File: config.mk
export PLATFORM = ihp-sg13g2
export DESIGN_NAME = uart_rx_flat
export DESIGN_NICKNAME = d
export VERILOG_FILES = /design/src/rtl/uart_pkg.sv /design/src/rtl/uart_rx_if.sv /design/src/rtl/uart_rx_sync.sv /design/src/rtl/uart_rx.sv /design/src/flat_wrapper.sv
export SDC_FILE = /design/constraint.sdc
export NUM_CORES = 1
export LEC_CHECK = 0
export BUFFER_PORTS_ARGS = -buffer_cell sg13g2_buf_2
export CAP_MARGIN = 25
export CORE_MARGIN = 20
export CORE_UTILIZATION = 55
export DETAILED_ROUTE_END_ITERATION = 16
export GPL_ROUTABILITY_DRIVEN = 0
export GPL_TIMING_DRIVEN = 0
export PLACE_DENSITY = 0.86
export SLEW_MARGIN = 20
export SYNTH_ARGS = -nofsm -noshare
export SYNTH_HDL_FRONTEND = slang
export SYNTH_HIERARCHICAL = 1
export SYNTH_SLANG_ARGS = --single-unit
File: constraint.sdc
create_clock -name clk -period 3.3 [get_ports clk]
set_clock_uncertainty 0.1 [all_clocks]
set_input_delay 0.165 -clock clk [delete_from_list [all_inputs] [get_ports clk]]
set_output_delay 0.165 -clock clk [all_outputs]
set_load 0.01 [all_outputs]
File: src/rtl/uart_pkg.sv
`default_nettype none
// ============================================================================
// Module      : uart_pkg
// Description : Shared UART state encoding, default frame parameters and a
//               2-of-3 majority helper, used by both uart_rx and uart_tx.
// Revision    : 1.0
// ============================================================================
package uart_pkg;

    typedef enum logic [2:0] {
        ST_IDLE   = 3'd0,
        ST_START  = 3'd1,
        ST_DATA   = 3'd2,
        ST_PARITY = 3'd3,
        ST_STOP   = 3'd4
    } uart_state_t;

    localparam int c_DEFAULT_DATA_BITS  = 8;
    localparam int c_DEFAULT_STOP_BITS  = 1;
    localparam int c_DEFAULT_OVERSAMPLE = 16;

    function automatic logic maj3(input logic a, input logic b, input logic c);
        return (a & b) | (a & c) | (b & c);
    endfunction

endpackage
`default_nettype wire

File: src/rtl/uart_rx_if.sv
`default_nettype none
// ============================================================================
// Module      : uart_rx_if
// Description : Receiver-to-FIFO write port plus status and error pulses.
// Revision    : 1.0
// ============================================================================
interface uart_rx_if
    import uart_pkg::*;
#(
    parameter int DATA_BITS = c_DEFAULT_DATA_BITS
) ();
    logic                 fifo_wr_en;
    logic [DATA_BITS-1:0] fifo_din;
    logic                 fifo_full;
    logic                 busy;
    logic                 frame_err;
    logic                 parity_err;
    logic                 overrun_err;

    modport master (
        output fifo_wr_en, fifo_din, busy, frame_err, parity_err, overrun_err,
        input  fifo_full
    );

    modport slave (
        input  fifo_wr_en, fifo_din, busy, frame_err, parity_err, overrun_err,
        output fifo_full
    );
endinterface
`default_nettype wire

File: src/rtl/uart_rx_sync.sv
`default_nettype none
// ============================================================================
// Module      : uart_rx_sync
// Description : Two-flop synchronizer for the serial line with a registered
//               falling-edge detect on the synchronized value.
// Revision    : 1.0
// ============================================================================
module uart_rx_sync (
    input  wire  clk,
    input  wire  rst_n,
    input  wire  rx_line,
    output logic rx_sync,
    output logic fall_edge
);
    logic r_meta;
    logic r_sync;
    logic r_prev;

    // All flops reset high so the idle line never looks like a start edge.
    always_ff @(posedge clk) begin
        if (!rst_n) begin
            r_meta <= 1'b1;
            r_sync <= 1'b1;
            r_prev <= 1'b1;
        end else begin
            r_meta <= rx_line;
            r_sync <= r_meta;
            r_prev <= r_sync;
        end
    end

    assign rx_sync   = r_sync;
    assign fall_edge = r_prev & ~r_sync;
endmodule
`default_nettype wire

File: src/rtl/uart_rx.sv
`default_nettype none
// ============================================================================
// Module      : uart_rx
// Description : Oversampled UART receiver with optional parity, frame/parity/
//               overrun detection and a one-cycle FIFO write strobe.
//               Optional macro UART_RX_MAJORITY_EN: 2-of-3 majority bit vote.
// Revision    : 1.0
// ============================================================================
module uart_rx
    import uart_pkg::*;
#(
    parameter int DATA_BITS  = c_DEFAULT_DATA_BITS,
    parameter int STOP_BITS  = c_DEFAULT_STOP_BITS,
    parameter int OVERSAMPLE = c_DEFAULT_OVERSAMPLE
) (
    input  wire        clk,
    input  wire        rst_n,
    input  wire        os_tick,
    input  wire        rx_line,
    input  wire        parity_en,
    input  wire        parity_odd,
    uart_rx_if.master  fifo
);
    localparam int                 c_CNT_W     = $clog2(OVERSAMPLE);
    localparam logic [c_CNT_W-1:0] c_HALF_TICK = c_CNT_W'(OVERSAMPLE / 2 - 1);
    localparam logic [c_CNT_W-1:0] c_FULL_TICK = c_CNT_W'(OVERSAMPLE - 1);
    localparam logic [3:0]         c_LAST_BIT  = 4'(DATA_BITS - 1);
    localparam logic               c_LAST_STOP = 1'(STOP_BITS - 1);

    logic w_line;
    logic w_fall;
    logic w_bit;

    uart_state_t          r_state;
    logic [c_CNT_W-1:0]   r_tick_cnt;
    logic [3:0]           r_bit_cnt;
    logic                 r_stop_cnt;
    logic [DATA_BITS-1:0] r_shift;
    logic                 r_par_en;
    logic                 r_par_odd;
    logic                 r_par_acc;
    logic                 r_par_fail;
    logic                 r_frame_fail;

    uart_rx_sync u_sync (
        .clk       (clk),
        .rst_n     (rst_n),
        .rx_line   (rx_line),
        .rx_sync   (w_line),
        .fall_edge (w_fall)
    );

`ifdef UART_RX_MAJORITY_EN
    // The window is the two preceding ticks plus the decision tick, so every
    // decision lands on the same tick as in the single-sample build.
    logic [1:0] r_hist;

    always_ff @(posedge clk) begin
        if (!rst_n) begin
            r_hist <= 2'b11;
        end else if (os_tick) begin
            r_hist <= {r_hist[0], w_line};
        end
    end

    assign w_bit = maj3(r_hist[1], r_hist[0], w_line);
`else
    assign w_bit = w_line;
`endif

    always_ff @(posedge clk) begin
        if (!rst_n) begin
            r_state          <= ST_IDLE;
            r_tick_cnt       <= '0;
            r_bit_cnt        <= '0;
            r_stop_cnt       <= 1'b0;
            r_shift          <= '0;
            r_par_en         <= 1'b0;
            r_par_odd        <= 1'b0;
            r_par_acc        <= 1'b0;
            r_par_fail       <= 1'b0;
            r_frame_fail     <= 1'b0;
            fifo.fifo_din    <= '0;
            fifo.fifo_wr_en  <= 1'b0;
            fifo.busy        <= 1'b0;
            fifo.frame_err   <= 1'b0;
            fifo.parity_err  <= 1'b0;
            fifo.overrun_err <= 1'b0;
        end else begin
            fifo.fifo_wr_en  <= 1'b0;
            fifo.frame_err   <= 1'b0;
            fifo.parity_err  <= 1'b0;
            fifo.overrun_err <= 1'b0;

            case (r_state)
                ST_IDLE: begin
                    r_tick_cnt <= '0;
                    if (w_fall) begin
                        r_state <= ST_START;
                    end
                end

                ST_START: begin
                    if (os_tick) begin
                        if (r_tick_cnt == c_HALF_TICK) begin
                            r_tick_cnt <= '0;
                            if (!w_bit) begin
                                r_state      <= ST_DATA;
                                fifo.busy    <= 1'b1;
                                r_par_en     <= parity_en;
                                r_par_odd    <= parity_odd;
                                r_bit_cnt    <= '0;
                                r_stop_cnt   <= 1'b0;
                                r_par_acc    <= 1'b0;
                                r_par_fail   <= 1'b0;
                                r_frame_fail <= 1'b0;
                            end else begin
                                r_state <= ST_IDLE;
                            end
                        end else begin
                            r_tick_cnt <= r_tick_cnt + 1'b1;
                        end
                    end
                end

                ST_DATA: begin
                    if (os_tick) begin
                        if (r_tick_cnt == c_FULL_TICK) begin
                            r_tick_cnt <= '0;
                            r_shift    <= {w_bit, r_shift[DATA_BITS-1:1]};
                            r_par_acc  <= r_par_acc ^ w_bit;
                            r_bit_cnt  <= r_bit_cnt + 1'b1;
                            if (r_bit_cnt == c_LAST_BIT) begin
                                r_state <= r_par_en ? ST_PARITY : ST_STOP;
                            end
                        end else begin
                            r_tick_cnt <= r_tick_cnt + 1'b1;
                        end
                    end
                end

                ST_PARITY: begin
                    if (os_tick) begin
                        if (r_tick_cnt == c_FULL_TICK) begin
                            r_tick_cnt <= '0;
                            r_state    <= ST_STOP;
                            if (w_bit != (r_par_acc ^ r_par_odd)) begin
                                r_par_fail <= 1'b1;
                            end
                        end else begin
                            r_tick_cnt <= r_tick_cnt + 1'b1;
                        end
                    end
                end

                ST_STOP: begin
                    if (os_tick) begin
                        if (r_tick_cnt == c_FULL_TICK) begin
                            r_tick_cnt <= '0;
                            if (r_stop_cnt == c_LAST_STOP) begin
                                // Final stop sample: resolve the frame in priority order.
                                r_state   <= ST_IDLE;
                                fifo.busy <= 1'b0;
                                if (r_frame_fail || !w_bit) begin
                                    fifo.frame_err <= 1'b1;
                                end else if (r_par_fail) begin
                                    fifo.parity_err <= 1'b1;
                                end else if (fifo.fifo_full) begin
                                    fifo.overrun_err <= 1'b1;
                                end else begin
                                    fifo.fifo_wr_en <= 1'b1;
                                    fifo.fifo_din   <= r_shift;
                                end
                            end else begin
                                r_stop_cnt <= r_stop_cnt + 1'b1;
                                if (!w_bit) begin
                                    r_frame_fail <= 1'b1;
                                end
                            end
                        end else begin
                            r_tick_cnt <= r_tick_cnt + 1'b1;
                        end
                    end
                end

                default: begin
                    r_state   <= ST_IDLE;
                    fifo.busy <= 1'b0;
                end
            endcase
        end
    end
endmodule
`default_nettype wire

File: src/flat_wrapper.sv
// flat-port wrapper written by rule: the top's interface ports become plain ports
module uart_rx_flat import uart_pkg::*;
#(
    parameter int DATA_BITS  = c_DEFAULT_DATA_BITS,
    parameter int STOP_BITS  = c_DEFAULT_STOP_BITS,
    parameter int OVERSAMPLE = c_DEFAULT_OVERSAMPLE
)
  (clk, rst_n, os_tick, rx_line, parity_en, parity_odd, fifo_fifo_wr_en, fifo_fifo_din, fifo_busy, fifo_frame_err, fifo_parity_err, fifo_overrun_err, fifo_fifo_full);
  uart_rx_if #(.DATA_BITS(DATA_BITS)) fifo_i ();
  input  wire clk;
  input  wire rst_n;
  input  wire os_tick;
  input  wire rx_line;
  input  wire parity_en;
  input  wire parity_odd;
  output wire logic [$bits(fifo_i.fifo_wr_en)-1:0] fifo_fifo_wr_en;
  output wire logic [$bits(fifo_i.fifo_din)-1:0] fifo_fifo_din;
  output wire logic [$bits(fifo_i.busy)-1:0] fifo_busy;
  output wire logic [$bits(fifo_i.frame_err)-1:0] fifo_frame_err;
  output wire logic [$bits(fifo_i.parity_err)-1:0] fifo_parity_err;
  output wire logic [$bits(fifo_i.overrun_err)-1:0] fifo_overrun_err;
  input wire logic [$bits(fifo_i.fifo_full)-1:0] fifo_fifo_full;
  assign fifo_fifo_wr_en = fifo_i.fifo_wr_en;
  assign fifo_fifo_din = fifo_i.fifo_din;
  assign fifo_busy = fifo_i.busy;
  assign fifo_frame_err = fifo_i.frame_err;
  assign fifo_parity_err = fifo_i.parity_err;
  assign fifo_overrun_err = fifo_i.overrun_err;
  assign fifo_i.fifo_full = fifo_fifo_full;
  uart_rx #(.DATA_BITS(DATA_BITS), .STOP_BITS(STOP_BITS), .OVERSAMPLE(OVERSAMPLE)) u_core (.clk(clk), .rst_n(rst_n), .os_tick(os_tick), .rx_line(rx_line), .parity_en(parity_en), .parity_odd(parity_odd), .fifo(fifo_i));
endmodule
[Yosys cells after proc, flatten, opt, wreduce, memory -nomap -nowiden]
Cells that the tools add are included.
Storage, ports and cells
  logic and storage cells: 135
  output and inout bits: 13
  input bits: 7
  register bits after elaboration: 41
Operators by class
  $add $sub $neg: 3
  equal/unequal tests: 24
  reductions and logical operators: 22
  multiplexer cells: 54
  bitwise logic cells: 13
Operators by type and width (number)
  2-to-1 mux 3 bit: 12
  2-to-1 mux 4 bit: 9
  2-to-1 mux 1 bit: 24
  AND reduction 7 bit: 3
  inequality test 2 x 1 -> 1 bit, second input constant: 8
  inequality test 2 bit, second input constant: 8
  one-hot mux 3 bit (5 select lines): 1
  one-hot mux 4 bit (3 select lines): 1
  AND reduction 6 bit: 2
  AND reduction 11 bit: 1
  inverter 1 bit: 10
  adder 4 x 1 -> 4 bit, second input constant: 2
  == test 4 x 3 -> 1 bit, second input constant: 2
  one-hot mux 1 bit (2 select lines): 4
  one-hot mux 4 bit (2 select lines): 1
  AND reduction 8 bit: 1
  OR reduction 7 bit: 1
  == test 3 x 2 -> 1 bit, second input constant: 2
  AND reduction 3 bit: 2
  nonzero test 2 bit: 3
  OR reduction 3 bit: 2
  OR reduction 6 bit: 1
  OR reduction 5 bit: 1
  == test 4 bit, second input constant: 1
  other kinds (13): 14

[Longest topological paths before layout]
Gate-level depths: netlist of run 1.
  depth after elaboration: 6
  gate-level depth with buffers: 7
  gate-level depth less buffers: 5

[By module]
Netlist of run 1, hierarchy kept.
Modules (own cells, without submodules)
  uart_rx: sequential area each 1812.6 µm², area an instance 3474.5 µm², instances 1, cells an instance 192
  uart_rx_sync: sequential area each 147.0 µm², area an instance 194.1 µm², instances 1, cells an instance 8

[Worst setup path after synthesis of run 1]
OpenSTA, ideal clock, no wires.
  path kind: reg-to-reg
  start: register u_core.r_tick_cnt[0]
  end: register u_core.r_state[2]
  data arrival time: 977 ps
  clock period less this slack: 1204 ps
  stages on the path, launching flop included: 8
  required time: 3074 ps
  library setup time: 126 ps
  setup slack: 2096 ps
  path buffers: 2
  path through: dfrbpq_1 and3_1 buf_8 nor3_1 or4_1 buf_1 or4_1 a21oi_1
Between the ends
  longest elaborated chain between the ends: 3
  elaborated cells between the ends (all ways): 7
  those cells by class: 6 x eq/ne; 1 x reduce/logical
Ends and longest elaborated chain
  from (decl): line uart_rx.sv:35  | logic [c_CNT_W-1:0] r_tick_cnt;
  from (signal assigned): line uart_rx.sv:121  | r_tick_cnt <= r_tick_cnt + 1'b1;
  from (signal assigned): line uart_rx.sv:137  | r_tick_cnt <= r_tick_cnt + 1'b1;
  from (signal assigned): line uart_rx.sv:151  | r_tick_cnt <= r_tick_cnt + 1'b1;
  == test 4 bit / == test 4 x 3 -> 1 bit (equally long branches)
  inequality test 2 x 1 -> 1 bit (no line)
  AND reduction 11 bit (no line) (*)
  to (signal assigned): line uart_rx.sv:134  | r_state <= r_par_en ? ST_PARITY : ST_STOP;
  to (decl): line uart_rx.sv:34  | uart_state_t r_state;
Every way passes the cells marked *; elsewhere a longest branch is shown, timed or not.
A chain may end at the register's enable or synchronous reset.

[Final worst setup path of run 1]
  start: register u_core.r_state[2]
  end: register u_core.r_bit_cnt[1]
Between the ends
  longest elaborated chain between the ends: 3
  elaborated cells between the ends (all ways): 10
  those cells by class: 7 x eq/ne; 1 x mux; 2 x reduce/logical
Ends and longest elaborated chain
  == test 3 x 2 -> 1 bit / == test 3 x 1 -> 1 bit (equally long branches): line uart_rx.sv:95  | case (r_state)
  inequality test 2 x 1 -> 1 bit (no line) (tied with other cells)
  AND reduction 6 bit (no line)
  to (signal assigned): line uart_rx.sv:132  | r_bit_cnt <= r_bit_cnt + 1'b1;
  to (decl): line uart_rx.sv:36  | logic [3:0] r_bit_cnt;
Parallel ways exist; a longest one is shown, timed or not.

==> reports/qor.txt, run 1 <==
==================================================================================
Cell area after technology mapping                                     0.00367 mm2
Final worst-path setup slack                                               1.63 ns
Post-CTS resize count                                                            0
Insertion delay to the later sink of the worst-skew pair                   0.23 ns
Clock root buffer                                                            buf_4
Slew headroom                                                                0.844
Antenna Diode Count                                                              0
Routed length on Metal2                                                    3.06 mm
Maximum buffer depth of the clock tree                                           2
Final cell utilization of the core                                           0.709
Final HPWL DP                                                              4.32 mm
Most numerous cell in the Yosys netlist                                   dfrbpq_1
Class of the tightest hold or removal check                              in -> reg
Chip width                                                                  122 um
Worst-path clk slew                                                        0.04 ns
Proportion of layout cells with a drive suffix above 1                       0.138
Port Buf Inserts                                                                19
Nets                                                                           285
Worst Path Class, Setup                                                 reg -> reg
Sum of Metal4 wire segment lengths after detailed routing                   196 um
Post-route minimum period                                                  1.67 ns
Max-slew violations                                                              0
Maximum achievable frequency                                             0.600 GHz
Most frequent cells after synthesis                                   dfrbpq_1, and2_1, mux2_1
Fraction of the mapped netlist area in compound gates                       0.0682
Routed wire length on Metal3                                               2.42 mm
Switching Share                                                              0.153
Kind of end point of the critical path                                        flop
Switching Power                                                         0.000141 W
Pwr/cell area                                                           212 mW/mm2
Sequential cell area fraction in the yosys report                            0.534
Global-route wire length before repair                                     9.69 mm
Sum of negative setup slack                                                   0 ns
Antenna violations before repair                                                 0
Yosys reg bits                                                                  40
Placeable core region                                                  0.00613 mm2
Primary flip-flop cell chosen by synthesis mapping                        dfrbpq_1
Maximum level of the CTS H-tree                                                  3
Number of clock sinks                                                           40
Final worst path period share                                                0.505
Startpoint types                                                              flop
Signed area change from the synthesized netlist to the final layout          18.5%
Count of antenna-violating nets left after detailed routing                      0
Fraction of power consumed by sequential logic                               0.716
First-pass iteration count of the detailed router                                4
Total overflow reported by the global router                                     0
Data required time of the critical path                                    3.29 ns
Finish-stage setup viols                                                         0
Worst hold slack                                                          0.108 ns
Setup repair after global routing missed its margin                          false
Worst Tran Pin Value                                                      0.391 ns
Total number of vias                                                          1531
Number of global-route vias before repair                                     1612
Leakage dissipation                                                         132 nW
Run status                                                               completed
Worst voltage drop across the vdd grid                                     2.34 mV
Count of synthesis-stage warnings from yosys                                     5
Maximum Capacitance Violations                                                   0
Multiplexer share of the synthesized area                                   0.0841
Final routed DRC violation total                                                 0
Total wire length                                                          5.69 mm
Setup slack after placement                                                1.68 ns
Max-fanout violation count                                                       0
Library cell occupying the most area in the post-synthesis netlist        dfrbpq_1
FP Rows                                                                         20
TritonCTS clock tree                                                         built
Pin count of the biggest net entering global routing                             9
Total track usage                                                           0.0602
Vertical die dimension                                                      122 um
Effective utilization at floorplan                                           0.598
Cells after Synth                                                              200
Mapped Avg Cell Area                                                      18.3 um2
Die Outline Area                                                        0.0148 mm2
Largest family of logic cells by synthesized area                     simple AND/OR/NAND/NOR gates
Vias per std cell                                                             5.55
Fraction of synthesized cell area taken by the top area cell type            0.534
Largest driver fanout on the critical path                                       8
Final Hold Vio Count                                                             0
Post-CTS setup buffers                                                           0
Overall power after layout                                              0.000923 W
Cells taking the most area after synthesis                            dfrbpq_1, mux2_1, and2_1
Crit path DAT                                                              1.66 ns
Area fraction in and, or, nand and nor cells after synthesis                 0.245
WL/cell                                                                    20.6 um
Proportion of power drawn by combinational gates                             0.067
Top Ports                                                                       20
Top Layer Used                                                              Metal5
Number of tap cells inserted                                                     0
Xor/xnor share of the synthesized area                                      0.0198
Clock network fraction of total power                                        0.217
Starting DRC count in detailed routing                                         141
Yosys cell types                                                                35
Number of buffers inserted during clock tree synthesis                           9
Internal Power                                                          0.000782 W
==================================================================================
-- area by class of cell --
| cell class | instances | area [um2] |
|---|---|---|
| timing repair buffer | 29 | 272 |
| inverter | 8 | 43.5 |
| tie | 40 | 290 |
| fill | 290 | 1790 |
| multi-input combinational | 140 | 1530 |
| buffer | 10 | 122 |
| clock buffer | 9 | 131 |
| sequential | 40 | 1960 |
-- critical path: stages (launching register included) --
cell and delay (ns):
dfrbpq_1 0.20, buf_8 0.09, buf_1 0.13, nor2_1 0.12
nand4_1 0.31, buf_4 0.17, buf_1 0.17, nor2_2 0.10
o21ai_1 0.08, a21oi_1 0.08
-- path summary, 6_finish.rpt --
check                                           from                    end  slack, ns  depth (start not counted)
worst max-delay path               u_core/r_state[2]    u_core/r_bit_cnt[1]       1.63                          9
worst min-delay path                      parity_odd       u_core/r_par_odd       0.11                          3
worst max register to register     u_core/r_state[2]    u_core/r_bit_cnt[1]       1.63                          9
worst min register to register  u_core/u_sync/r_meta  u_core/u_sync/rx_sync       0.18                          1
-- sequential cells by signal, summed over array words and instances, names as in the netlist, 3 cells and up --
register / cells
u_core/fifo.fifo_din: 8
u_core/r_bit_cnt: 4
u_core/r_shift: 8
u_core/r_state: 3
u_core/r_tick_cnt: 4
-- power by group through the flow --
stage | Combinational, W | Sequential [W] | Clock [W]
detailed placement | 0.0000582 | 0.000668 | 0
CTS | 0.0000605 | 0.000660 | 0.000209
global route | 0.0000702 | 0.000660 | 0.000229
global placement | 0.0000548 | 0.000668 | 0
finish | 0.0000618 | 0.000661 | 0.000200
floorplan | 0.0000436 | 0.000668 | 0
-- metrics by stage --
stage	cells	area [um2]
CTS	276	4350
global placement	257	4120
floorplan	238	3940
finish	276	4350
detailed placement	264	4170
global route	276	4350
-- cell usage in the layout (no fill, tap or decap), types with 7 or more instances in the layout --
master and count:
a21oi_1 10, and2_1 21, buf_1 12, buf_2 20, buf_4 11, dfrbpq_1 40
inv_1 8, mux2_1 17, nand2_1 8, nor2_1 14, nor2b_1 7, o21ai_1 9
tiehi 40
-- layer usage --
layer	track usage	vias up
Metal1	-	827
Metal2	0.161	670
Metal3	0.0889	32
Metal4	0	2
Metal5	0	-
-- timing repair --
| item | in CTS | in global routing |
|---|---|---|
| endpoints found under the setup margin | 0 | 0 |
| endpoints found under the hold margin | 5 | 0 |
| hold buffers | 3 | 0 |
-- kinds of logic after synthesis --
| group | count (synthesis) |
|---|---|
| compound gates | 25 |
| xor+xnor | 5 |
| buf+inv | 18 |
| flops | 40 |
| mux | 17 |
| other cells | 2 |
| simple gates | 93 |
Note: power is estimated with default switching activity, not from simulation.
==> inputs of run 2 (changes only) <==
ABC_AREA = 1   (was default)
CORE_UTILIZATION = 52   (was 55)
clock period = 1.5 ns   (was 3.3 ns; I/O delays follow)
==> run 2 against run 1 <==
Compared with the run above:
- flip-flop and latch count did not move
- final area fell by 0.71%
- clock-buffer cell count did not move
- clock power rose by 120%
- critical endpoint is now u_core/r_shift[1]
- highest routed layer is now Metal4
==> reports/qor.txt, run 2 <==
==================================================================================
Worst path bufs/invs                                                             5
WL/cell                                                                    18.8 um
Slew headroom                                                                0.923
Class of the tightest hold or removal check                              in -> reg
Total overflow reported by the global router                                     0
Top Ports                                                                       20
Library cell occupying the most area in the post-synthesis netlist        dfrbpq_1
Proportion of power drawn by combinational gates                             0.138
Kind of end point of the critical path                                        flop
Total wire length                                                          5.73 mm
Final Hold Vio Count                                                             0
Most used cell, CP                                                           buf_8
Maximum Capacitance Violations                                                   0
Signed area change from the synthesized netlist to the final layout          21.7%
Chip width                                                                  123 um
Finish-stage setup viols                                                         0
Sequential cell area fraction in the yosys report                            0.552
Total track usage                                                           0.0557
Number of clock sinks                                                           40
Layout fillers                                                                 331
Critical path's top delay family                                      buffers and inverters
Cells after Synth                                                              223
Starting DRC count in detailed routing                                          72
Most frequent cells after synthesis                                   dfrbpq_1, inv_1, a21oi_1, nand2_1, o21ai_1
Pwr/cell area                                                           530 mW/mm2
Switching Share                                                              0.191
Placeable core region                                                  0.00652 mm2
Number of buffers inserted during clock tree synthesis                           9
Worst Tran Pin Value                                                      0.192 ns
Antenna Diode Count                                                              0
Number of tap cells inserted                                                     0
Leading cell type in the layout, fill and taps excluded                      tiehi
Effective utilization at floorplan                                           0.544
Commonest cells after routing, fill and taps aside                    tiehi, dfrbpq_1, inv_1, o21ai_1, a21oi_1
Final cell utilization of the core                                           0.662
Number of global-route vias before repair                                     1610
Count of antenna-violating nets left after detailed routing                      0
Worst path cell trace                                                 inv_2 > nor3_2 > nor2b_2 > buf_8 > buf_4 > buf_8 > buf_2 > o21ai_1 > a21oi_1
Pin count of the biggest net entering global routing                             9
Maximum achievable frequency                                             0.714 GHz
Maximum buffer depth of the clock tree                                           2
Clock root buffer                                                            buf_4
Nets                                                                           313
Data required time of the critical path                                    1.49 ns
Worst-path clk slew                                                        0.04 ns
Fraction of synthesized cell area taken by the top area cell type            0.552
Switching Power                                                         0.000437 W
Worst voltage drop across the vdd grid                                     5.05 mV
Final HPWL DP                                                              4.39 mm
Run status                                                               completed
Antenna violations before repair                                                 0
Vertical die dimension                                                      123 um
Startpoint types                                                              flop
Final worst path period share                                                0.934
Total number of vias                                                          1643
Maximum level of the CTS H-tree                                                  3
Yosys reg bits                                                                  40
Vias per std cell                                                             5.40
Proportion of layout cells with a drive suffix above 1                       0.197
Largest driver fanout on the critical path                                       8
Count of synthesis-stage warnings from yosys                                     5
Final design instance area without fill                                0.00432 mm2
Die Outline Area                                                        0.0150 mm2
Global-route wire length before repair                                     9.48 mm
TritonCTS clock tree                                                         built
Fraction of power consumed by sequential logic                               0.670
Port Buf Inserts                                                                19
Leakage dissipation                                                         158 nW
Worst Path Class, Setup                                                 reg -> reg
Reg-to-Reg Start                                                      u_core/r_state[1]
Insertion delay to the later sink of the worst-skew pair                   0.22 ns
Most numerous cell in the Yosys netlist                                   dfrbpq_1
FP Rows                                                                         21
Final routed DRC violation total                                                 0
Crit path DAT                                                              1.39 ns
Max-fanout violation count                                                       0
Hold path startpoint                                                       os_tick
Internal Power                                                           0.00185 W
Worst setup path start                                                u_core/r_state[1]
Cells taking the most area after synthesis                            dfrbpq_1, a21oi_1, o21ai_1
Critical path's largest stage delay                                        0.21 ns
Setup repair after global routing missed its margin                          false
Clock network fraction of total power                                        0.192
First-pass iteration count of the detailed router                                4
Max-slew violations                                                              0
Largest registers                                                     u_core/fifo.fifo_din x8, u_core/r_shift x8
Post-route minimum period                                                  1.40 ns
Yosys cell types                                                                26
Cell area after technology mapping                                     0.00355 mm2
Post-placement cell area                                               0.00403 mm2
Mapped Avg Cell Area                                                      15.9 um2
Primary flip-flop cell chosen by synthesis mapping                        dfrbpq_1
Crit path max-delay cell type                                             dfrbpq_2
==================================================================================
[run 2: cell types whose count changed after synthesis, moves of 15 or more]
cell,before,now
a21oi_1,10,25
mux2_1,17,0
nand2_1,8,25
and2_1,21,0
o21ai_1,9,25
inv_1,8,28
[run 2: worst reg2reg max path, delay by kind of cell (launching register included)]
kind	cells	stage delay, ns
AND/OR/NAND/NOR	2	0.34
flip-flops	1	0.21
buffers and inverters	5	0.49
AO/OA/AOI/OAI	2	0.14
[run 2: final cells by class]
| cell class | count | area (um2) | share of cell area |
|---|---|---|---|
| Sequential cell | 40 | 1960 | 0.455 |
| Multi-Input combinational cell | 140 | 1280 | 0.297 |
| Timing Repair Buffer | 34 | 345 | 0.0799 |
| Tie cell | 40 | 290 | 0.0673 |
| Inverter | 35 | 207 | 0.0479 |
| Clock buffer | 9 | 131 | 0.0303 |
| Buffer | 6 | 99.8 | 0.0231 |
[run 2: through the flow]
step / TNS (ns) / total power [W] / hold slack (ns) / instances / setup WS (ns)
2_1_floorplan: 0 / 0.00177 / 0.0406 / 261 / 0.350
3_3_place_gp: 0 / 0.00183 / 0.128 / 280 / 0.196
3_5_place_dp: -1.04 / 0.00184 / 0.138 / 285 / -0.183
4_1_cts: -0.0379 / 0.00229 / 0.0633 / 301 / -0.0379
5_1_grt: 0 / 0.00239 / 0.0689 / 304 / 0.000738
6_report: 0 / 0.00229 / 0.0756 / 304 / 0.0995
[run 2: power by group through the flow]
stage | Sequential [W] | Clock, W | Combinational [W]
floorplan | 0.00154 | 0 | 0.000231
global placement | 0.00154 | 0 | 0.000286
detailed placement | 0.00154 | 0 | 0.000295
CTS | 0.00153 | 0.000457 | 0.000307
global route | 0.00153 | 0.000496 | 0.000360
finish | 0.00153 | 0.000439 | 0.000317
[run 2: repair_timing]
action	CTS	global route
setup buffers	1	3
hold buffers	6	0
gates cloned	0	0
pin swaps	0	2
resized for setup	2	6
setup endpoints to repair	13	9
hold endpoints to repair	7	0
[run 2: final timing paths]
kind	end	slack, ns	depth (start not counted)
worst max-delay path	u_core/r_shift[1]	0.1	9
worst min-delay path	u_core/r_par_odd	0.08	4
worst max register to register	u_core/r_shift[1]	0.1	9
worst min register to register	u_core/u_sync/rx_sync	0.17	2
[run 2: kinds of logic after synthesis]
kind of cell	count (synthesis)	share of synthesized area
and+or+nand+nor	83	0.202
AOI/OAI and AO/OA	55	0.147
buffers and inverters	41	0.0864
DFF	40	0.552
xor gates and xnor gates	2	0.00818
other	2	0.00409
[run 2: layer usage]
metal   share of wire  routed length, um  vias to the layer above  GRT usage
Metal2           0.55               3150                      726      0.147
Metal3           0.41               2380                       45     0.0834
Metal1              -                  -                      872          -
Metal5              0                  0                        -          0
Metal4          0.035                203                        0          0
